$ cat src/rtl/fadd_pkg.sv
// Shared widths, FSM encoding and FP16 constants for the fadd_hp_arbiter block
// and its half-precision adder.
package fadd_pkg;

  localparam int FP16_W = 16;
  localparam int EXP_W  = 5;
  localparam int MAN_W  = 10;

  typedef enum logic [1:0] {
    IDLE = 2'd0,
    EXEC = 2'd1,
    RESP = 2'd2
  } state_t;

  typedef struct packed {
    logic             sign;
    logic [EXP_W-1:0] exp;
    logic [MAN_W-1:0] man;
  } fp16_t;

  localparam logic [FP16_W-1:0] ONE   = 16'h3C00;
  localparam logic [FP16_W-1:0] TWO   = 16'h4000;
  localparam logic [FP16_W-1:0] THREE = 16'h4200;

endpackage

$ cat src/rtl/FAdder_HalfPrecision.sv
// Combinational IEEE-754 binary16 adder/subtractor with round-to-nearest-even,
// subnormal support and Inf/NaN propagation.
module FAdder_HalfPrecision
  import fadd_pkg::*;
(
  input  logic             a_sign,
  input  logic [EXP_W-1:0] a_exp,
  input  logic [MAN_W-1:0] a_man,
  input  logic             b_sign,
  input  logic [EXP_W-1:0] b_exp,
  input  logic [MAN_W-1:0] b_man,
  input  logic             add,
  output logic             r_sign,
  output logic [EXP_W-1:0] r_exp,
  output logic [MAN_W-1:0] r_man
);

  localparam int SIG_W = MAN_W + 1;
  localparam int EXT_W = SIG_W + 3;

  logic               b_sign_eff, swap, sub;
  logic               x_sign, y_sign;
  logic [EXP_W-1:0]   x_exp, y_exp, x_e, y_e, diff;
  logic [MAN_W-1:0]   x_man, y_man;
  logic [SIG_W-1:0]   x_sig, y_sig;
  logic [EXT_W-1:0]   x_al, y_al, norm;
  logic [2*EXT_W-1:0] y_wide;
  logic [EXT_W:0]     sum;
  logic [6:0]         e;
  logic               round_up;
  logic [SIG_W:0]     rnd;

  always_comb begin
    b_sign_eff = b_sign ^ ~add;
    // Order operands by magnitude so the difference is never negative.
    swap   = {b_exp, b_man} > {a_exp, a_man};
    x_sign = swap ? b_sign_eff : a_sign;
    y_sign = swap ? a_sign : b_sign_eff;
    x_exp  = swap ? b_exp : a_exp;
    y_exp  = swap ? a_exp : b_exp;
    x_man  = swap ? b_man : a_man;
    y_man  = swap ? a_man : b_man;
    sub    = x_sign ^ y_sign;

    x_sig = {x_exp != '0, x_man};
    y_sig = {y_exp != '0, y_man};
    x_e   = (x_exp == '0) ? EXP_W'(1) : x_exp;
    y_e   = (y_exp == '0) ? EXP_W'(1) : y_exp;
    diff  = x_e - y_e;

    x_al   = {x_sig, 3'b000};
    y_wide = {y_sig, 3'b000, {EXT_W{1'b0}}} >> diff;
    if (diff > 5'd24) y_al = {{(EXT_W-1){1'b0}}, |y_sig};
    else              y_al = y_wide[2*EXT_W-1:EXT_W] | {{(EXT_W-1){1'b0}}, |y_wide[EXT_W-1:0]};

    sum = sub ? ({1'b0, x_al} - {1'b0, y_al}) : ({1'b0, x_al} + {1'b0, y_al});
    e   = {2'b00, x_e};

    if (sum[EXT_W]) begin
      norm = sum[EXT_W:1] | {{(EXT_W-1){1'b0}}, sum[0]};
      e    = e + 7'd1;
    end else begin
      norm = sum[EXT_W-1:0];
      for (int i = 0; i < EXT_W; i++) begin
        if (!norm[EXT_W-1] && e > 7'd1) begin
          norm = norm << 1;
          e    = e - 7'd1;
        end
      end
    end

    round_up = norm[2] & (norm[1] | norm[0] | norm[3]);
    rnd      = {1'b0, norm[EXT_W-1:3]} + {{SIG_W{1'b0}}, round_up};
    if (rnd[SIG_W]) begin
      rnd = rnd >> 1;
      e   = e + 7'd1;
    end

    r_sign = x_sign;
    r_exp  = '0;
    r_man  = '0;
    if (&x_exp) begin
      // x carries the largest pattern, so any NaN operand lands here.
      if (|x_man || (&y_exp && sub)) begin
        r_sign = 1'b0;
        r_exp  = '1;
        r_man  = {1'b1, {(MAN_W-1){1'b0}}};
      end else begin
        r_exp = '1;
      end
    end else if (sum == '0) begin
      r_sign = x_sign & y_sign;
    end else if (e >= 7'd31) begin
      r_exp = '1;
    end else begin
      // A subnormal that rounds up into the hidden bit becomes the smallest normal.
      r_exp = rnd[MAN_W] ? e[EXP_W-1:0] : '0;
      r_man = rnd[MAN_W-1:0];
    end
  end

endmodule

$ cat src/rtl/fadd_arb_pick.sv
// Two-way winner selection. FADD_ARB_ROUND_ROBIN_EN selects round-robin against
// the last granted requester; otherwise requester 0 has fixed priority.
module fadd_arb_pick (
  input  logic valid0,
  input  logic valid1,
`ifdef FADD_ARB_ROUND_ROBIN_EN
  input  logic last,
`endif
  output logic grant0,
  output logic grant1
);

  always_comb begin
    // NOTE: every output gets a default before any branch so no latch is inferred.
    grant0 = 1'b0;
    grant1 = 1'b0;
`ifdef FADD_ARB_ROUND_ROBIN_EN
    if (valid0 && valid1) begin
      grant0 = last;
      grant1 = !last;
    end else begin
      grant0 = valid0;
      grant1 = valid1;
    end
`else
    grant0 = valid0;
    grant1 = valid1 && !valid0;
`endif
  end

endmodule

$ cat src/rtl/fadd_hp_arbiter.sv
// Two-requester scheduler around one multicycle FP16 adder. Define
// FADD_ARB_ROUND_ROBIN_EN for round-robin arbitration; default is fixed priority.
module fadd_hp_arbiter
  import fadd_pkg::*;
#(
  parameter int unsigned HOLD_CYCLES = 1
) (
  input  logic              clk,
  input  logic              reset,
  input  logic              req0_valid,
  output logic              req0_ready,
  input  logic              req0_add,
  input  logic [FP16_W-1:0] req0_a,
  input  logic [FP16_W-1:0] req0_b,
  input  logic              req1_valid,
  output logic              req1_ready,
  input  logic              req1_add,
  input  logic [FP16_W-1:0] req1_a,
  input  logic [FP16_W-1:0] req1_b,
  output logic              rsp_valid,
  input  logic              rsp_ready,
  output logic              rsp_id,
  output logic [FP16_W-1:0] rsp_result,
  output logic              busy
);

  localparam logic [3:0] HOLD_LOAD = 4'(HOLD_CYCLES - 1);

  state_t     state;
  logic [3:0] count;
  fp16_t      op_a, op_b, sum;
  logic       op_add, op_id;
  logic       grant0, grant1, accept0, accept1;

`ifdef FADD_ARB_ROUND_ROBIN_EN
  logic last;
`endif

  fadd_arb_pick u_pick (
    .valid0 (req0_valid),
    .valid1 (req1_valid),
`ifdef FADD_ARB_ROUND_ROBIN_EN
    .last   (last),
`endif
    .grant0 (grant0),
    .grant1 (grant1)
  );

  // Readys are gated by reset so every output reads 0 while reset is held.
  assign req0_ready = (state == IDLE) && grant0 && !reset;
  assign req1_ready = (state == IDLE) && grant1 && !reset;
  assign accept0    = req0_valid && req0_ready;
  assign accept1    = req1_valid && req1_ready;

  FAdder_HalfPrecision u_fadd (
    .a_sign (op_a.sign),
    .a_exp  (op_a.exp),
    .a_man  (op_a.man),
    .b_sign (op_b.sign),
    .b_exp  (op_b.exp),
    .b_man  (op_b.man),
    .add    (op_add),
    .r_sign (sum.sign),
    .r_exp  (sum.exp),
    .r_man  (sum.man)
  );

  // NOTE: state registers use non-blocking assignments so every flop samples pre-edge values.
  always_ff @(posedge clk or posedge reset) begin
    if (reset) begin
      state      <= IDLE;
      count      <= '0;
      op_a       <= '0;
      op_b       <= '0;
      op_add     <= 1'b0;
      op_id      <= 1'b0;
      rsp_valid  <= 1'b0;
      rsp_id     <= 1'b0;
      rsp_result <= '0;
      busy       <= 1'b0;
`ifdef FADD_ARB_ROUND_ROBIN_EN
      last       <= 1'b1;
`endif
    end else begin
      case (state)
        IDLE: begin
          if (accept0 || accept1) begin
            op_a   <= accept0 ? req0_a : req1_a;
            op_b   <= accept0 ? req0_b : req1_b;
            op_add <= accept0 ? req0_add : req1_add;
            op_id  <= accept1;
            count  <= HOLD_LOAD;
            state  <= EXEC;
            busy   <= 1'b1;
`ifdef FADD_ARB_ROUND_ROBIN_EN
            last   <= accept1;
`endif
          end
        end
        EXEC: begin
          if (count == '0) begin
            rsp_result <= sum;
            rsp_id     <= op_id;
            rsp_valid  <= 1'b1;
            state      <= RESP;
          end else begin
            count <= count - 4'd1;
          end
        end
        RESP: begin
          if (rsp_ready) begin
            rsp_valid <= 1'b0;
            busy      <= 1'b0;
            state     <= IDLE;
          end
        end
        default: begin
          state     <= IDLE;
          rsp_valid <= 1'b0;
          busy      <= 1'b0;
        end
      endcase
    end
  end

endmodule
$ cat config.mk
export PLATFORM = ihp-sg13g2
export DESIGN_NAME = fadd_hp_arbiter
export DESIGN_NICKNAME = d
export VERILOG_FILES = /design/src/rtl/fadd_pkg.sv /design/src/rtl/FAdder_HalfPrecision.sv /design/src/rtl/fadd_arb_pick.sv /design/src/rtl/fadd_hp_arbiter.sv
export SDC_FILE = /design/constraint.sdc
export NUM_CORES = 1
export LEC_CHECK = 0
export BUFFER_PORTS_ARGS = -buffer_cell sg13g2_buf_2
export CORE_MARGIN = 20
export CORE_UTILIZATION = 35
export DETAILED_ROUTE_END_ITERATION = 10
export PLACE_DENSITY_LB_ADDON = 0.12
export SYNTH_ARGS = -nofsm -noshare
export SYNTH_HDL_FRONTEND = slang
export SYNTH_SLANG_ARGS = --single-unit
export TNS_END_PERCENT = 100
$ cat constraint.sdc
create_clock -name clk -period 19.5 [get_ports clk]
set_input_delay 0.975 -clock clk [delete_from_list [all_inputs] [get_ports clk]]
set_output_delay 0.975 -clock clk [all_outputs]
set_load 0.03 [all_outputs]
$ cat ihp-sg13g2_excerpts/config.mk
# Excerpt of ihp-sg13g2/config.mk
# A value set with ?= is a default, which the design's own settings replace.
export DONT_USE_CELLS += \
sg13g2_lgcp_1 \
sg13g2_sighold \
sg13g2_slgcp_1 \
sg13g2_dfrbp_2
export IO_PLACER_V ?= Metal2
export IO_PLACER_H ?= Metal3
export MIN_ROUTING_LAYER    ?= Metal2
export MAX_ROUTING_LAYER    ?= Metal5
$ cat ihp-sg13g2_excerpts/tech.lef
# Excerpt of ihp-sg13g2/lef/sg13g2_tech.lef
LAYER Metal1
  TYPE ROUTING ;
  DIRECTION HORIZONTAL ;
  PITCH 0.42 ;
  WIDTH 0.16 ;
END Metal1
LAYER Metal2
  TYPE ROUTING ;
  DIRECTION VERTICAL ;
  PITCH 0.48 ;
  WIDTH 0.20 ;
END Metal2
LAYER Metal3
  TYPE ROUTING ;
  DIRECTION HORIZONTAL ;
  PITCH 0.42 ;
  WIDTH 0.20 ;
END Metal3
LAYER Metal4
  TYPE ROUTING ;
  DIRECTION VERTICAL ;
  PITCH 0.48 ;
  WIDTH 0.20 ;
END Metal4
LAYER Metal5
  TYPE ROUTING ;
  DIRECTION HORIZONTAL ;
  PITCH 0.42 ;
  WIDTH 0.20 ;
END Metal5
# Excerpt of ihp-sg13g2/lef/sg13g2_stdcell.lef
SITE CoreSite
  CLASS CORE ;
  SIZE 0.48 BY 3.78 ;
END CoreSite
$ cat ihp-sg13g2_excerpts/setRC.tcl
# Excerpt of ihp-sg13g2/setRC.tcl
# Resistance in kohm and capacitance in pF, per um of wire. Final timing uses extracted values instead.
set_layer_rc -layer Metal2 -resistance 2.53519E-03 -capacitance 1.69121E-04
set_layer_rc -layer Metal3 -resistance 1.54329E-03 -capacitance 1.82832E-04
set_layer_rc -layer Metal4 -resistance 6.31424E-04 -capacitance 1.66454E-04
set_layer_rc -layer Metal5 -resistance 6.84051E-04 -capacitance 8.57431E-05
set_wire_rc -signal -resistance 2.07259E-03 -capacitance 1.73072E-04
set_wire_rc -clock -resistance 2.48603E-03 -capacitance 1.44812E-04
$ cat ihp-sg13g2_excerpts/cells.lib
/* Parts of the Liberty data used for synthesis and timing (excerpt, values as in the source).
   Cells: for some kinds of gate, the type with the most instances after synthesis (run 1). It also
   covers part of the worst setup path after synthesis (run 1). Delay tables are given for some arcs
   of that path. Where several tables fit an arc's edges, the slowest sets its delay; tables that
   set no delay on this path are left out. Everything else is left out. */
/* ihp-sg13g2/lib/sg13g2_stdcell_typ_1p20V_25C.lib */
library (sg13g2_stdcell_typ_1p20V_25C) {
  delay_model : table_lookup;
  capacitive_load_unit (1,pf);
  leakage_power_unit : "1pW";
  time_unit : "1ns";
  voltage_unit : "1V";
  nom_temperature : 25;
  nom_voltage : 1.2;
  operating_conditions (sg13g2_stdcell_typ_1p20V_25C) {
    process : 1;
    temperature : 25;
    voltage : 1.2;
  }
  lu_table_template (TIMING_DELAY_7x7ds1) {
    variable_1 : input_net_transition;
    variable_2 : total_output_net_capacitance;
  }
  cell (sg13g2_a21oi_1) {
    area : 9.072;
    cell_leakage_power : 114.477;
    pin (Y) {
      direction : "output";
      function : "!((A1*A2)+B1)";
    }
    pin (A1) {
      direction : "input";
      capacitance : 0.00301392;
      rise_capacitance : 0.00298592;
      fall_capacitance : 0.00304192;
    }
    pin (A2) {
      direction : "input";
      capacitance : 0.00304949;
      rise_capacitance : 0.00309582;
      fall_capacitance : 0.00300316;
    }
    pin (B1) {
      direction : "input";
      capacitance : 0.00287829;
      rise_capacitance : 0.0029488;
      fall_capacitance : 0.00280779;
    }
  }
  cell (sg13g2_a221oi_1) {
    area : 14.5152;
    pin (Y) {
      direction : "output";
      function : "!((A1*A2)+(B1*B2)+C1)";
      timing () {
        related_pin : "B2";
        timing_sense : negative_unate;
        timing_type : combinational;
        when : "(A1 * !A2 * B1 * !C1)";
        cell_rise (TIMING_DELAY_7x7ds1) {
          index_1 ("0.0186, 0.0966, 0.174, 0.3294, 0.6408, 1.263, 2.5074");
          index_2 ("0.001, 0.0234, 0.039, 0.0648, 0.108, 0.18, 0.3");
          values ( \
            "0.107336, 0.3069, 0.444153, 0.670791, 1.05023, 1.68157, 2.73412", \
            "0.136267, 0.33759, 0.475176, 0.70241, 1.08132, 1.71433, 2.76564", \
            "0.157489, 0.364341, 0.502094, 0.729024, 1.10886, 1.74051, 2.79396", \
            "0.190059, 0.415989, 0.55627, 0.784059, 1.16386, 1.79589, 2.8489", \
            "0.23475, 0.5061, 0.657984, 0.894278, 1.27707, 1.90975, 2.9628", \
            "0.292029, 0.639331, 0.81966, 1.08393, 1.48967, 2.13348, 3.18669", \
            "0.375875, 0.83052, 1.06028, 1.38107, 1.84952, 2.54799, 3.6347" \
          );
        }
      }
    }
    pin (A1) {
      direction : "input";
      capacitance : 0.00296655;
      rise_capacitance : 0.00294125;
      fall_capacitance : 0.00299185;
    }
    pin (A2) {
      direction : "input";
      capacitance : 0.00300247;
      rise_capacitance : 0.00305076;
      fall_capacitance : 0.00295419;
    }
    pin (B1) {
      direction : "input";
      capacitance : 0.00292453;
      rise_capacitance : 0.00291621;
      fall_capacitance : 0.00293285;
    }
    pin (B2) {
      direction : "input";
      capacitance : 0.00302059;
      rise_capacitance : 0.00308525;
      fall_capacitance : 0.00295594;
    }
    pin (C1) {
      direction : "input";
      capacitance : 0.0028559;
      rise_capacitance : 0.00293337;
      fall_capacitance : 0.00277843;
    }
  }
  cell (sg13g2_buf_2) {
    area : 9.072;
    pin (X) {
      direction : "output";
      function : "A";
      timing () {
        related_pin : "A";
        timing_sense : positive_unate;
        timing_type : combinational;
        cell_fall (TIMING_DELAY_7x7ds1) {
          index_1 ("0.0186, 0.0966, 0.174, 0.3294, 0.6408, 1.263, 2.5074");
          index_2 ("0.001, 0.0468, 0.078, 0.1296, 0.216, 0.36, 0.6");
          values ( \
            "0.0610477, 0.122568, 0.157706, 0.215185, 0.311077, 0.470558, 0.736255", \
            "0.0973287, 0.160149, 0.195372, 0.252816, 0.348678, 0.508213, 0.773823", \
            "0.121182, 0.185907, 0.221283, 0.278717, 0.374545, 0.533945, 0.799671", \
            "0.154834, 0.224317, 0.259635, 0.317004, 0.4127, 0.572011, 0.837483", \
            "0.200369, 0.278554, 0.314848, 0.371552, 0.466412, 0.625818, 0.890958", \
            "0.25536, 0.348347, 0.386094, 0.442896, 0.537948, 0.696205, 0.961124", \
            "0.323575, 0.436744, 0.478766, 0.539276, 0.635419, 0.794093, 1.05872" \
          );
        }
      }
    }
    pin (A) {
      direction : "input";
      capacitance : 0.00261926;
      rise_capacitance : 0.002663;
      fall_capacitance : 0.00257552;
    }
  }
  cell (sg13g2_nand2_1) {
    area : 7.2576;
    cell_leakage_power : 81.2456;
    pin (Y) {
      direction : "output";
      function : "!(A*B)";
    }
    pin (A) {
      direction : "input";
      capacitance : 0.00288593;
      rise_capacitance : 0.00292764;
      fall_capacitance : 0.00284422;
    }
    pin (B) {
      direction : "input";
      capacitance : 0.00297812;
      rise_capacitance : 0.00309603;
      fall_capacitance : 0.0028602;
    }
  }
  cell (sg13g2_nor2_1) {
    area : 7.2576;
    cell_leakage_power : 82.9235;
    pin (Y) {
      direction : "output";
      function : "!(A+B)";
    }
    pin (A) {
      direction : "input";
      capacitance : 0.00304068;
      rise_capacitance : 0.00301218;
      fall_capacitance : 0.00306918;
    }
    pin (B) {
      direction : "input";
      capacitance : 0.00291906;
      rise_capacitance : 0.00299277;
      fall_capacitance : 0.00284534;
    }
  }
}
Word-level counts from Yosys, hierarchy flattened
Cells that the tools add are included.
{"block": "totals", "reg_bits": 59, "in_bits": 71, "output_inout_bits": 21}
{"block": "classes", "n_addsub": 21, "n_lt_le_gt_ge": 17, "eq_ne": 6, "shifts": 1, "n_mux": 94, "bitwise_logic": 11, "n_reduce_logical": 59}
{"op": "2-to-1 mux 14 bit", "n": 29}
{"op": "2-to-1 mux 7 bit", "n": 29}
{"op": "> comparator 7 x 1 -> 1 bit, second input constant", "n": 13}
{"op": "subtractor 7 x 1 -> 7 bit, second input constant", "n": 13}
{"op": "2-to-1 mux 10 bit", "n": 6}
{"op": "2-to-1 mux 5 bit", "n": 8}
{"op": "2-to-1 mux 16 bit", "n": 2}
{"op": "bitwise OR 14 x 1 -> 14 bit", "n": 2}
{"op": ">> shifter 28 x 5 -> 28 bit", "n": 1}
{"op": "logical AND 1 bit", "n": 22}
{"op": "zero test 1 bit", "n": 16}
{"op": "adder 14 x 14 -> 15 bit", "n": 1}
{"op": "> comparator 15 bit", "n": 1}
{"op": "zero test 15 bit", "n": 1}
{"op": "2-to-1 mux 15 bit", "n": 1}
{"op": "subtractor 14 x 14 -> 15 bit", "n": 1}
{"op": "OR reduction 14 bit", "n": 1}
{"op": "adder 11 x 1 -> 12 bit", "n": 1}
{"op": "AND reduction 3 bit", "n": 4}
{"op": "2-to-1 mux 11 bit", "n": 1}
{"op": "OR reduction 11 bit", "n": 1}
{"op": "zero test 5 bit", "n": 2}
{"op": "AND reduction 5 bit", "n": 2}
{"op": "nonzero test 5 bit", "n": 2}
{"op": "other kinds (28)", "n": 49}

Longest topological paths before layout
Gate-level depths: netlist (run 1).
{"block": "depth", "depth_word": 76, "mapped_depth": 68, "ltp_nobuf": 38}

Modules after synthesis
From an unflattened synthesis (run 1), not the netlist that was laid out.
{"block": "hier_totals", "cells_unflattened": 1921, "area_unflattened_um2": 22688.5}
{"module": "FAdder_HalfPrecision", "n_inst": 1, "cells_each": 1653, "area_each_um2": 17796.3, "seq_area_each_um2": 0.0}
{"module": "fadd_hp_arbiter", "n_inst": 1, "cells_each": 266, "area_each_um2": 4872.2, "seq_area_each_um2": 2890.3}
{"module": "fadd_arb_pick", "n_inst": 1, "cells_each": 2, "area_each_um2": 20.0, "seq_area_each_um2": 0.0}

Worst setup path after synthesis (run 1)
OpenSTA, ideal clock, no wires.
{"block": "synth_timing", "path_type": "reg2reg", "from": "reg op_b[0] (netlist name)", "to": "reg rsp_result[0]", "t_arrival_ns": 6.809, "slack_ns": 12.570, "stages_incl_launch_ff": 65, "synth_period_minus_slack_ns": 6.930, "cell_sequence": "dfrbpq_1 > buf_2 > xnor2_1 > and4_1 > nand4_1 > o21ai_1 > buf_2 > and2_1 > buf_2 > buf_8 > o21ai_1 > buf_2 > nand2_1 > buf_4 > mux2_1 > buf_4 > mux2_1 > a22oi_1 > (+29 left out) > buf_8 > nand3_1 > buf_8 > nand3_1 > buf_4 > a21o_1 > buf_8 > and2_2 > buf_8 > xnor2_1 > or4_1 > a221oi_1 > or2_1 > nand4_1 > a221oi_1 > or2_1 > buf_8 > o21ai_1"}
{"block": "synth_between", "elab_chain_cells": 76, "elab_cells_between_ends": 151}
{"element": "from (decl)", "line": "fadd_hp_arbiter.sv:31", "text": "fp16_t op_a, op_b, sum;"}
{"element": "from (signal assigned)", "line": "fadd_hp_arbiter.sv:89", "text": "op_b <= accept0 ? req0_b : req1_b;"}
{"element": "> comparator 15 bit", "line": "FAdder_HalfPrecision.sv:36", "text": "swap = {b_exp, b_man} > {a_exp, a_man};"}
{"element": "2-to-1 mux 5 bit (on tied branches)", "line": "FAdder_HalfPrecision.sv:39, FAdder_HalfPrecision.sv:40"}
{"element": "zero test 5 bit (on tied branches)", "line": "FAdder_HalfPrecision.sv:47, FAdder_HalfPrecision.sv:48"}
{"element": "2-to-1 mux 5 bit (on tied branches)", "line": "FAdder_HalfPrecision.sv:47, FAdder_HalfPrecision.sv:48"}
{"element": "subtractor 5 bit", "line": "FAdder_HalfPrecision.sv:49", "text": "diff = x_e - y_e;"}
{"element": ">> shifter 28 x 5 -> 28 bit", "line": "FAdder_HalfPrecision.sv:52", "text": "y_wide = {y_sig, 3'b000, {EXT_W{1'b0}}} >> diff;"}
{"element": "OR reduction 14 bit", "line": "FAdder_HalfPrecision.sv:54", "text": "else y_al = y_wide[2*EXT_W-1:EXT_W] | {{(EXT_W-1){1'b0}}, |y_wide[EXT_W-1:0]};"}
{"element": "bitwise OR 14 x 1 -> 14 bit", "line": "FAdder_HalfPrecision.sv:54"}
{"element": "(+59 left out)"}
{"element": "bitwise OR 1 bit (2 in a row)", "line": "FAdder_HalfPrecision.sv:72", "text": "round_up = norm[2] & (norm[1] | norm[0] | norm[3]);"}
{"element": "AND 1 bit", "line": "FAdder_HalfPrecision.sv:72"}
{"element": "adder 11 x 1 -> 12 bit", "line": "FAdder_HalfPrecision.sv:73", "text": "rnd = {1'b0, norm[EXT_W-1:3]} + {{SIG_W{1'b0}}, round_up};"}
{"element": "2-to-1 mux 7 bit", "line": "FAdder_HalfPrecision.sv:74", "text": "if (rnd[SIG_W]) begin"}
{"element": "greater-or-equal comparator 7 x 5 -> 1 bit", "line": "FAdder_HalfPrecision.sv:93", "text": "end else if (e >= 7'd31) begin"}
{"element": "2-to-1 mux 10 bit", "line": "FAdder_HalfPrecision.sv:93"}
{"element": "2-to-1 mux 10 bit", "line": "FAdder_HalfPrecision.sv:91", "text": "end else if (sum == '0) begin"}
{"element": "2-to-1 mux 10 bit (*)", "line": "FAdder_HalfPrecision.sv:82", "text": "if (&x_exp) begin"}
{"element": "to (signal assigned)", "line": "fadd_hp_arbiter.sv:102", "text": "rsp_result <= sum;"}
{"element": "to (decl)", "line": "fadd_hp_arbiter.sv:23", "text": "output logic [FP16_W-1:0] rsp_result,"}
Mark *: on every way between the ends. The rest lies on a longest branch, timed or not. The select of a mux whose other input is x is not followed.
A chain may end at the register's enable or synchronous reset.

Worst setup path in the final report (run 1)
{"block": "layout_timing", "from": "reg op_b[12] (netlist name)", "to": "reg rsp_result[8]"}
The elaborated chain is that of the path after synthesis.

The excerpt's cells in the synthesized netlist (run 1)
{"cell": "a21oi_1", "n": 201, "area_um2": 1823.5}
{"cell": "nor2_1", "n": 193, "area_um2": 1400.7}
{"cell": "nand2_1", "n": 155, "area_um2": 1124.9}
{"cell": "buf_2", "n": 86, "area_um2": 780.2}
{"cell": "a221oi_1", "n": 64, "area_um2": 929.0}
{"cell": "other types (40)", "n": 1232, "area_um2": 16300.9}
{"cell": "total", "n": 1931, "area_um2": 22359.2}

Slew, load and delay along the worst setup path after synthesis (run 1)
OpenSTA, ideal clock, no wires.
{"block": "synth_path_start", "path_type": "reg2reg", "launch_clk_at_ns": 0.0000}
{"cell": "dfrbpq_1", "arc": "CLK to Q", "edges": "rise to rise", "in_slew_ns": 0.0000, "output_load_pF": 0.0027, "cell_delay_ns": 0.1522}
{"cell": "buf_2", "arc": "A to X", "edges": "rise to rise", "in_slew_ns": 0.0235, "output_load_pF": 0.0280, "cell_delay_ns": 0.0999}
{"cell": "xnor2_1", "arc": "A to Y", "edges": "rise to rise", "in_slew_ns": 0.0677, "output_load_pF": 0.0026, "cell_delay_ns": 0.0972}
{"cell": "and4_1", "arc": "D to X", "edges": "rise to rise", "in_slew_ns": 0.0592, "output_load_pF": 0.0031, "cell_delay_ns": 0.1622}
{"cell": "nand4_1", "arc": "C to Y", "edges": "rise to fall", "in_slew_ns": 0.0395, "output_load_pF": 0.0063, "cell_delay_ns": 0.1285}
{"cell": "o21ai_1", "arc": "A2 to Y", "edges": "fall to rise", "in_slew_ns": 0.1177, "output_load_pF": 0.0027, "cell_delay_ns": 0.1060}
{"cell": "buf_2", "arc": "A to X", "edges": "rise to rise", "in_slew_ns": 0.0780, "output_load_pF": 0.0147, "cell_delay_ns": 0.1059}
{"cell": "and2_1", "arc": "B to X", "edges": "rise to rise", "in_slew_ns": 0.0437, "output_load_pF": 0.0027, "cell_delay_ns": 0.0860}
{"cell": "buf_2", "arc": "A to X", "edges": "rise to rise", "in_slew_ns": 0.0301, "output_load_pF": 0.0122, "cell_delay_ns": 0.0788}
{"cell": "buf_8", "arc": "A to X", "edges": "rise to rise", "in_slew_ns": 0.0372, "output_load_pF": 0.0443, "cell_delay_ns": 0.0819}
{"cell": "o21ai_1", "arc": "A2 to Y", "edges": "rise to fall", "in_slew_ns": 0.0361, "output_load_pF": 0.0026, "cell_delay_ns": 0.0514}
{"cell": "buf_2", "arc": "A to X", "edges": "fall to fall", "in_slew_ns": 0.0429, "output_load_pF": 0.0112, "cell_delay_ns": 0.0861}
{"cell": "(+41 left out)"}
{"cell": "buf_8", "arc": "A to X", "edges": "fall to fall", "in_slew_ns": 0.0434, "output_load_pF": 0.0139, "cell_delay_ns": 0.0794}
{"cell": "and2_2", "arc": "A to X", "edges": "fall to fall", "in_slew_ns": 0.0217, "output_load_pF": 0.0084, "cell_delay_ns": 0.0816}
{"cell": "buf_8", "arc": "A to X", "edges": "fall to fall", "in_slew_ns": 0.0293, "output_load_pF": 0.0172, "cell_delay_ns": 0.0739}
{"cell": "xnor2_1", "arc": "A to Y", "edges": "fall to fall", "in_slew_ns": 0.0224, "output_load_pF": 0.0110, "cell_delay_ns": 0.1162}
{"cell": "or4_1", "arc": "C to X", "edges": "fall to fall", "in_slew_ns": 0.0841, "output_load_pF": 0.0059, "cell_delay_ns": 0.2068}
{"cell": "a221oi_1", "arc": "B2 to Y", "edges": "fall to rise", "in_slew_ns": 0.0514, "output_load_pF": 0.0053, "cell_delay_ns": 0.1582}
{"cell": "or2_1", "arc": "B to X", "edges": "rise to rise", "in_slew_ns": 0.1368, "output_load_pF": 0.0062, "cell_delay_ns": 0.1130}
{"cell": "nand4_1", "arc": "B to Y", "edges": "rise to fall", "in_slew_ns": 0.0396, "output_load_pF": 0.0091, "cell_delay_ns": 0.1430}
{"cell": "a221oi_1", "arc": "A1 to Y", "edges": "fall to rise", "in_slew_ns": 0.1374, "output_load_pF": 0.0083, "cell_delay_ns": 0.2124}
{"cell": "or2_1", "arc": "B to X", "edges": "rise to rise", "in_slew_ns": 0.1731, "output_load_pF": 0.0087, "cell_delay_ns": 0.1307}
{"cell": "buf_8", "arc": "A to X", "edges": "rise to rise", "in_slew_ns": 0.0520, "output_load_pF": 0.0374, "cell_delay_ns": 0.0864}
{"cell": "o21ai_1", "arc": "A1 to Y", "edges": "rise to fall", "in_slew_ns": 0.0333, "output_load_pF": 0.0014, "cell_delay_ns": 0.0533}
{"block": "synth_capture", "t_arrival_ns": 6.8087, "t_required_ns": 19.3784, "slack_ns": 12.5696}

==> flow_summary.ini, run 1 <==
[cts]
number_of_buffers_created_by_cts = 25
clk_root_buffer_cell = buf_8
clock_sinks = 59
cts_resized = 0
insertion_delay_ps = 280
post_cts_hold_buffer_count = 0
clk_pin_slew_ps = 20
clk_path_buf_depth = 3
h-tree-depth = 4
postCtsSetupRepairBufs = 0
cts_tree = done

[critical_path]
worst_path_most_repeated_cell = a221oi_1
worstPathArrival_ps = 10020
cp-start-kind = flop
critical_path.endpoint_type = flop
crit_path_max_fanout = 8
critPathMaxStageDelay_ps = 360
worst-setup-path-type = flop to flop
worst_ep_required_time_ps = 19650
worst_r2r_startpoint = op_b[12]
startpoint = op_b[12]
slowest_stage = a221oi_1

[timing]
report.final.setup_viol = 0
slew_headroom_pct = 77.0
drv_slew = 0
finalCriticalPeriod_ps = 9870
tightestPinTransition_ps = 576
max_fanout_violation_count = 0
setup_repair_after_global_routing_missed_its_margin = no
final_min_period_over_clock_period_pct = 50.6
hold_viol = 0
fin_skew_ps = 3.66
finalSetupTns_ps = 0
timing.fmax_mhz = 101

[routing]
dr_wl_metal3_um = 30300
vias = 13500
topRoutingLayerUsed = Metal5
drc_errors = 0
postRouteAntennaNets = 0
metal2Wirelength_um = 28000
wl_per_cell_um = 32.1
drt_iter0_drc = 872
route.metal4.wl_um = 2190
postRouteWirelength_um = 60500
detail_route.first_pass.iterations = 5
viasPerCell = 7.17

[worst_hold_path]
min_from = count[3]
min-delay-path-class = flop to flop

[yosys]
synthesis.nets = 2002
synth_simple_gate_area_share_pct = 35.3
most_frequent_cells_after_synthesis = a21oi_1, nor2_1, nand2_1
area_leader_netlist = dfrbpq_1
ys_top_cells_by_area = dfrbpq_1, a21oi_1, mux2_1
ys_dominant_reg_cell = dfrbpq_1
netlist-cell-type-count = 45
fraction_of_synthesized_cell_area_in_xor_and_xnor_cells_pct = 3.05
synth_compound_area_share_pct = 25.1
synthMuxAreaShare_pct = 7.35
main_combinational_cell_family_by_area_after_synthesis = simple AND/OR/NAND/NOR gates
avgSynthCellArea_sq_um = 11.6
mappedNetlistArea_sq_um = 22400
yosys_top_cell_area_share_pct = 12.9
synth-seq-area-share_pct = 12.9
ys_warn_count = 1
synth.ff_latch_count = 59
postSynthCellCount = 1931
synth.most_common_cell = a21oi_1

[floorplanning]
fp.dieArea_sq_um = 85700
start_util_pct = 35.5
die_height_um = 293
tapcell.inserted = 0
placementRows = 66
die_w_um = 293
boundaryPins = 92
core_area_sq_um = 63000

[place]
place.gp.congestion = 0.544
dpl_cell_area_sq_um = 20700
post-dp-hpwl_um = 51000
placement.io_buffers = 91

[job]
cap_viol_max_count = 0

[layout]
area_overhead_of_the_layout_relative_to_synthesis_pct = -3.72
area.sequential_sq_um = 2890
layout.filler_cells = 4406
num_antenna_cells = 0
utilization_pct = 34.2
post_layout_instance_area_sq_um = 21500
multi_input_area_sq_um = 15800
nets = 1954
post_route_cells_drive_above_1_share_pct = 9.38

[global_routing]
track_usage_pct = 9.07
grt_first_pass_wirelength_um = 92100
antenna_violations_before_repair = 0
grt-ovfl-total = 0
grt_pass1_vias = 13500
pin_count_of_the_biggest_net_entering_global_routing = 9

[run_status]
status = complete, no violations
-- logic make-up after synthesis --
group                  Yosys count
AO/OA/AOI/OAI                  535
XOR/XNOR                        47
buffers and inverters          342
flip-flops                      59
multiplexers                    85
AND/OR/NAND/NOR                863
-- registers in the layout, summed over array words and instances (netlist names) --
name	flops
busy	1
count	4
op_a	16
op_add	1
op_b	16
op_id	1
rsp_id	1
rsp_result	16
rsp_valid	1
state	2
-- worst paths after layout --
check                      cells after the start        endpoint  slack [ps]
hold reg to reg                                1        count[3]         270
max in group asynchronous                      6         op_b[3]       17570
setup / recovery                              46   rsp_result[8]        9630
hold / removal                                 1        count[3]         270
setup reg to reg                              46   rsp_result[8]        9630
min in group asynchronous                      2  rsp_result[11]        1010
-- per-layer routing --
metal | global-route usage [%] | vias up
Metal3 | 16.4 | 413
Metal4 | 0.0352 | 8
Metal1 | - | 6664
Metal2 | 20.2 | 6437
Metal5 | 0 | -
-- critical path: cells and delay by family (launching register included) --
| family | cells | cell delay (ps) |
|---|---|---|
| flip-flops | 1 | 180 |
| multiplexers | 1 | 260 |
| AO/OA/AOI/OAI | 17 | 3710 |
| buffers and inverters | 8 | 1580 |
| AND/OR/NAND/NOR | 19 | 3760 |
| XOR/XNOR | 1 | 240 |
-- area by class of cell --
cell class	instances	area share, %
multi-input cells	1530	73.6
flip-flops and latches	59	13.4
repair buffers	216	8.05
clock buffers	25	3.55
inverters	51	1.30
clock inverters	5	0.126
-- placed cells by master, fill, tap and decap left out, drive strengths merged, types with 41 or more instances in the layout --
cell type and n:
and2 76, mux2 80, o21ai 143, nor2 200
dfrbpq 59, a21oi 214, a21o 74, inv 56
nor3 54, nand3 86, a221oi 64, buf 241
nand2 168, nand4 41
-- metrics by stage --
step,setup slack (ps),hold WS (ps),std cells
6_report,9630,267,1886
5_1_grt,8920,282,1886
4_1_cts,9800,272,1886
3_5_place_dp,9820,266,1856
3_3_place_gp,9950,264,1856
2_1_floorplan,12570,255,1931
Power of run 1 is left out: the tool's default activity adds up to more than one toggle a clock period on the data nets, which glitch-free logic cannot reach.
==> inputs of run 2 (changes only) <==
==> constraint.sdc (replaced) <==
create_clock -name clk -period 9.42 [get_ports clk]
set_input_delay 0.471 -clock clk [delete_from_list [all_inputs] [get_ports clk]]
set_output_delay 0.471 -clock clk [all_outputs]
set_load 0.03 [all_outputs]
==> run 2 against run 1 <==
Setup slack got worse by 9000 ps. Count of clock-buffer cells in the layout stayed put. Utilization is 0.65 points higher. Register-to-register slack got worse by 9000 ps. First-iteration DRC count is 5.0% lower. Global-route usage increased by 0.058 points. Critical path depth grew 1. Sequential share of layout area is 0.25 points lower. Die area is the same. Critical path type unchanged.
==> flow_summary.ini, run 2 (synthesis results as in run 1) <==
[run_status]
status = complete, no violations

[critical_path]
critical_path.endpoint_type = flop
worst_ep_required_time_ps = 9570
worst-setup-path-type = flop to flop
crit_path_max_fanout = 8
slowest_stage = dfrbpq_1
worst_path_most_repeated_cell = buf_1
cp-start-kind = flop
worstPathArrival_ps = 8900
critPathMaxStageDelay_ps = 330

[place]
placement.io_buffers = 91
place.gp.congestion = 0.545
post-dp-hpwl_um = 51300
placed_cells = 1872

[timing]
report.final.setup_viol = 0
hold-worst-slack_ps = 271
timing.fmax_mhz = 114
finalCriticalPeriod_ps = 8750
tightestPinTransition_ps = 612
drv_slew = 0
max_fanout_violation_count = 0
fin_skew_ps = 4.20
final_min_period_over_clock_period_pct = 92.8
hold_viol = 0
slew_headroom_pct = 75.6

[routing]
viasPerCell = 7.02
drt_iter0_drc = 828
vias = 13600
postRouteWirelength_um = 61100
wl_per_cell_um = 31.6
drc_errors = 0
detail_route.first_pass.iterations = 4
postRouteAntennaNets = 0

[worst_hold_path]
min-delay-path-class = flop to flop

[cts]
clock_sinks = 59
insertion_delay_ps = 280
cts_tree = done
h-tree-depth = 4
number_of_buffers_created_by_cts = 25
clk_root_buffer_cell = buf_8
clk_pin_slew_ps = 20
post_cts_hold_buffer_count = 0
clk_path_buf_depth = 3

[floorplanning]
fp.dieArea_sq_um = 85700
start_util_pct = 35.5
placementRows = 66
boundaryPins = 92
die_height_um = 293
core_area_sq_um = 63000
tapcell.inserted = 0
die_w_um = 293

[layout]
nets = 2002
area_overhead_of_the_layout_relative_to_synthesis_pct = -1.88
mostFrequentLayoutCells = a21oi_1, nor2_1, buf_1
num_antenna_cells = 0
layout_commonest_cell = a21oi_1
largest_registers = op_a (16), op_b (16), rsp_result (16)
stdcell_count = 1934
post_route_cells_drive_above_1_share_pct = 10.1

[global_routing]
track_usage_pct = 9.13
grt-ovfl-total = 0
grt_pass1_vias = 13700
grt_first_pass_wirelength_um = 92700
pin_count_of_the_biggest_net_entering_global_routing = 9
antenna_violations_before_repair = 0

[job]
cap_viol_max_count = 0
run 2: changes by cell type in the layout (fill, tap and decap cells not counted):
cell and change:
nand2_2 +1, buf_4 +3, a21oi_1 -3, a21oi_2 +3, nand2_1 -1, buf_1 +34, buf_2 +11
run 2: what timing repair did:
item / 4_1_cts / 5_1_grt
setup buffers: 0 / 32
endpoints found under the setup margin: 0 / 15
gates resized for setup: 0 / 4
run 2: worst paths after layout:
kind | from | to | slack, ps | depth (start not counted)
worst max-delay path | op_b[9] | rsp_result[8] | 670 | 47
worst min-delay path | count[3] | count[3] | 270 | 1
worst max register to register | op_b[9] | rsp_result[8] | 670 | 47
worst min register to register | count[3] | count[3] | 270 | 1
max in group asynchronous | reset | op_a[2] | 8160 | 5
min in group asynchronous | reset | rsp_result[12] | 530 | 2
run 2: per-layer routing:
| metal | up-vias | track usage, % | wire length, um | share of wire, % |
|---|---|---|---|---|
| Metal1 | 6765 | - | - | - |
| Metal2 | 6437 | 20.5 | 28800 | 47 |
| Metal3 | 376 | 16.3 | 30100 | 49 |
| Metal4 | 4 | 0.0101 | 2150 | 3.5 |
| Metal5 | - | 0 | 42 | 0.069 |
run 2: final cells by class:
class / instances / area (sq um)
multi-input combinational: 1530 / 15900
clock buffer: 25 / 764
sequential: 59 / 2890
inverter: 51 / 279
clock inverter: 5 / 27.2
fill: 4382 / 41000
timing repair buffer: 264 / 2120
run 2: per-stage QoR:
stage	worst slack, ps	cell area [sq um]	setup TNS (ps)	util (%)
global placement	323	20900	0	33.1
floorplan	2490	22400	0	-
global route	-18.3	21900	-18.3	34.8
CTS	169	21700	0	34.4
detailed placement	222	20900	0	33.1
finish	675	21900	0	34.8
run 2: critical path: cells and delay by family, from the launching register on:
family / cells / cell delay [ps]
simple gates: 17 / 3200
flops: 1 / 330
buf+inv: 9 / 1510
compound gates: 16 / 2700
xor+xnor: 2 / 310
mux: 3 / 580
Power of run 2 is left out for the same reason.
==> inputs of run 3 (changes only) <==
--- a/config.mk
+++ b/config.mk
@@ -9,7 +9,6 @@
 export CORE_MARGIN = 20
 export CORE_UTILIZATION = 35
 export DETAILED_ROUTE_END_ITERATION = 10
-export PLACE_DENSITY_LB_ADDON = 0.12
 export SYNTH_ARGS = -nofsm -noshare
 export SYNTH_HDL_FRONTEND = slang
 export SYNTH_SLANG_ARGS = --single-unit
==> run 3 against run 2 <==
Critical path depth grew 1. Maximum frequency fell by 1.4%. Final area down 0.55%. Register-to-register slack got worse by 130 ps. Final cell count fell by 0.83%. Non-clock buffer count is 16 lower. Count of clock-buffer cells in the layout stayed put. Worst hold slack better by 6.7 ps. First-iteration DRC count up 37%. Via count increased by 4.1%. Die area is the same. Sequential share of layout area rose by 0.073 points.
==> flow_summary.ini, run 3 (synthesis results as in run 1) <==
[run_status]
status = complete, no violations

[critical_path]
worstPathArrival_ps = 9010
crit_path_max_fanout = 8
reg2reg_depth = 48
worst_ep_required_time_ps = 9560
worstSetupPathDepth = 48
cp-start-kind = flop
critPathMaxStageDelay_ps = 290
critical_path.top_delay_family = simple AND/OR/NAND/NOR gates
worst_path_most_repeated_cell = buf_1
slowest_stage = or4_1
critical_path.endpoint_type = flop
path_buf_inv = 11
worst-setup-path-type = flop to flop

[layout]
post_route_cells_drive_above_1_share_pct = 9.80
num_antenna_cells = 0
area_overhead_of_the_layout_relative_to_synthesis_pct = -2.43
layout_commonest_cell = a21oi_1
largest_registers = op_a (16), op_b (16), rsp_result (16)
post_layout_instance_area_sq_um = 21800
layout.filler_cells = 4251
mostFrequentLayoutCells = a21oi_1, nor2_1, nand2_1
nets = 1986

[floorplanning]
fp.dieArea_sq_um = 85700
boundaryPins = 92
die_w_um = 293
start_util_pct = 35.5
placementRows = 66
core_area_sq_um = 63000
die_height_um = 293
tapcell.inserted = 0

[cts]
insertion_delay_ps = 280
cts_tree = done
clk_root_buffer_cell = buf_8
clk_pin_slew_ps = 20
clk_path_buf_depth = 3
h-tree-depth = 4
clock_sinks = 59
number_of_buffers_created_by_cts = 25

[timing]
slew_headroom_pct = 77.0
hold-worst-slack_ps = 277
hold_viol = 0
report.final.setup_viol = 0
layout_setup_ws_ps = 550
fin_skew_ps = 6.95
tightestPinTransition_ps = 576
timing.fmax_mhz = 113
final_min_period_over_clock_period_pct = 94.2
drv_slew = 0
finalSetupTns_ps = 0
max_fanout_violation_count = 0
finalCriticalPeriod_ps = 8870

[routing]
drt_iter0_drc = 1134
metal2Wirelength_um = 25000
drc_errors = 0
postRouteAntennaNets = 0
postRouteWirelength_um = 54700
detail_route.first_pass.iterations = 5
vias = 14100
dr_wl_metal3_um = 25000
viasPerCell = 7.37
wl_per_cell_um = 28.5
route.metal4.wl_um = 4370

[global_routing]
antenna_violations_before_repair = 0
grt_pass1_vias = 13100
pin_count_of_the_biggest_net_entering_global_routing = 9
grt-ovfl-total = 0
grt_first_pass_wirelength_um = 84800
track_usage_pct = 8.09

[place]
post-dp-hpwl_um = 45200
dpl_cell_area_sq_um = 20800
placement.io_buffers = 91
placement.setup.worst_slack_ps = 292
place.gp.congestion = 0.572

[worst_hold_path]
worstHoldPathCells = 1
min-delay-path-class = flop to flop

[job]
cap_viol_max_count = 0
[run 3: cell types whose count changed in the layout (fill, tap and decap cells not counted), sizes merged]
cell | before | now
buf | 289 | 273
[run 3: repair_timing]
action | CTS | global route
hold buffers | 0 | 0
setup buffers | 0 | 30
gates resized for setup | 0 | 4
endpoints found under the setup margin | 0 | 15
[run 3: routing by layer]
layer,up-vias,part of all wire (%),GRT usage (%)
Metal1,6731,-,-
Metal2,6567,46,19.5
Metal3,802,46,13.2
Metal4,34,8.0,0.292
Metal5,-,0.64,0.0483
[run 3: worst paths after layout]
path	to	start	slack [ps]
worst max-delay path	rsp_result[0]	op_b[12]	550
worst min-delay path	count[3]	count[3]	280
min in group asynchronous	rsp_valid	reset	520
max in group asynchronous	op_b[3]	reset	8210
worst min register to register	count[3]	count[3]	280
worst max register to register	rsp_result[0]	op_b[12]	550
[run 3: final cells by class]
class | count | area (sq um) | share of cell area [%]
Clock buffer | 25 | 764 | 3.50
Clock inverter | 5 | 27.2 | 0.125
Inverter | 51 | 279 | 1.28
Multi-Input combinational cell | 1530 | 15900 | 72.7
Sequential cell | 59 | 2890 | 13.2
Timing Repair Buffer | 248 | 1990 | 9.14
[run 3: worst register-to-register path: cells and delay by family (launching register included)]
kind                   cells  stage delay, ps
AO/OA/AOI/OAI             17            2910
flip-flops                 1             210
AND/OR/NAND/NOR           18            3410
buffers and inverters     11            1790
multiplexers               1             220
XOR/XNOR                   1             210
[run 3: per-stage QoR]
stage          std cells  utilization (%)
3_3_place_gp        1858             32.9
2_1_floorplan       1931                -
5_1_grt             1918             34.6
4_1_cts             1888             34.2
6_report            1918             34.6
3_5_place_dp        1858             32.9
Power of run 3 is left out for the same reason.
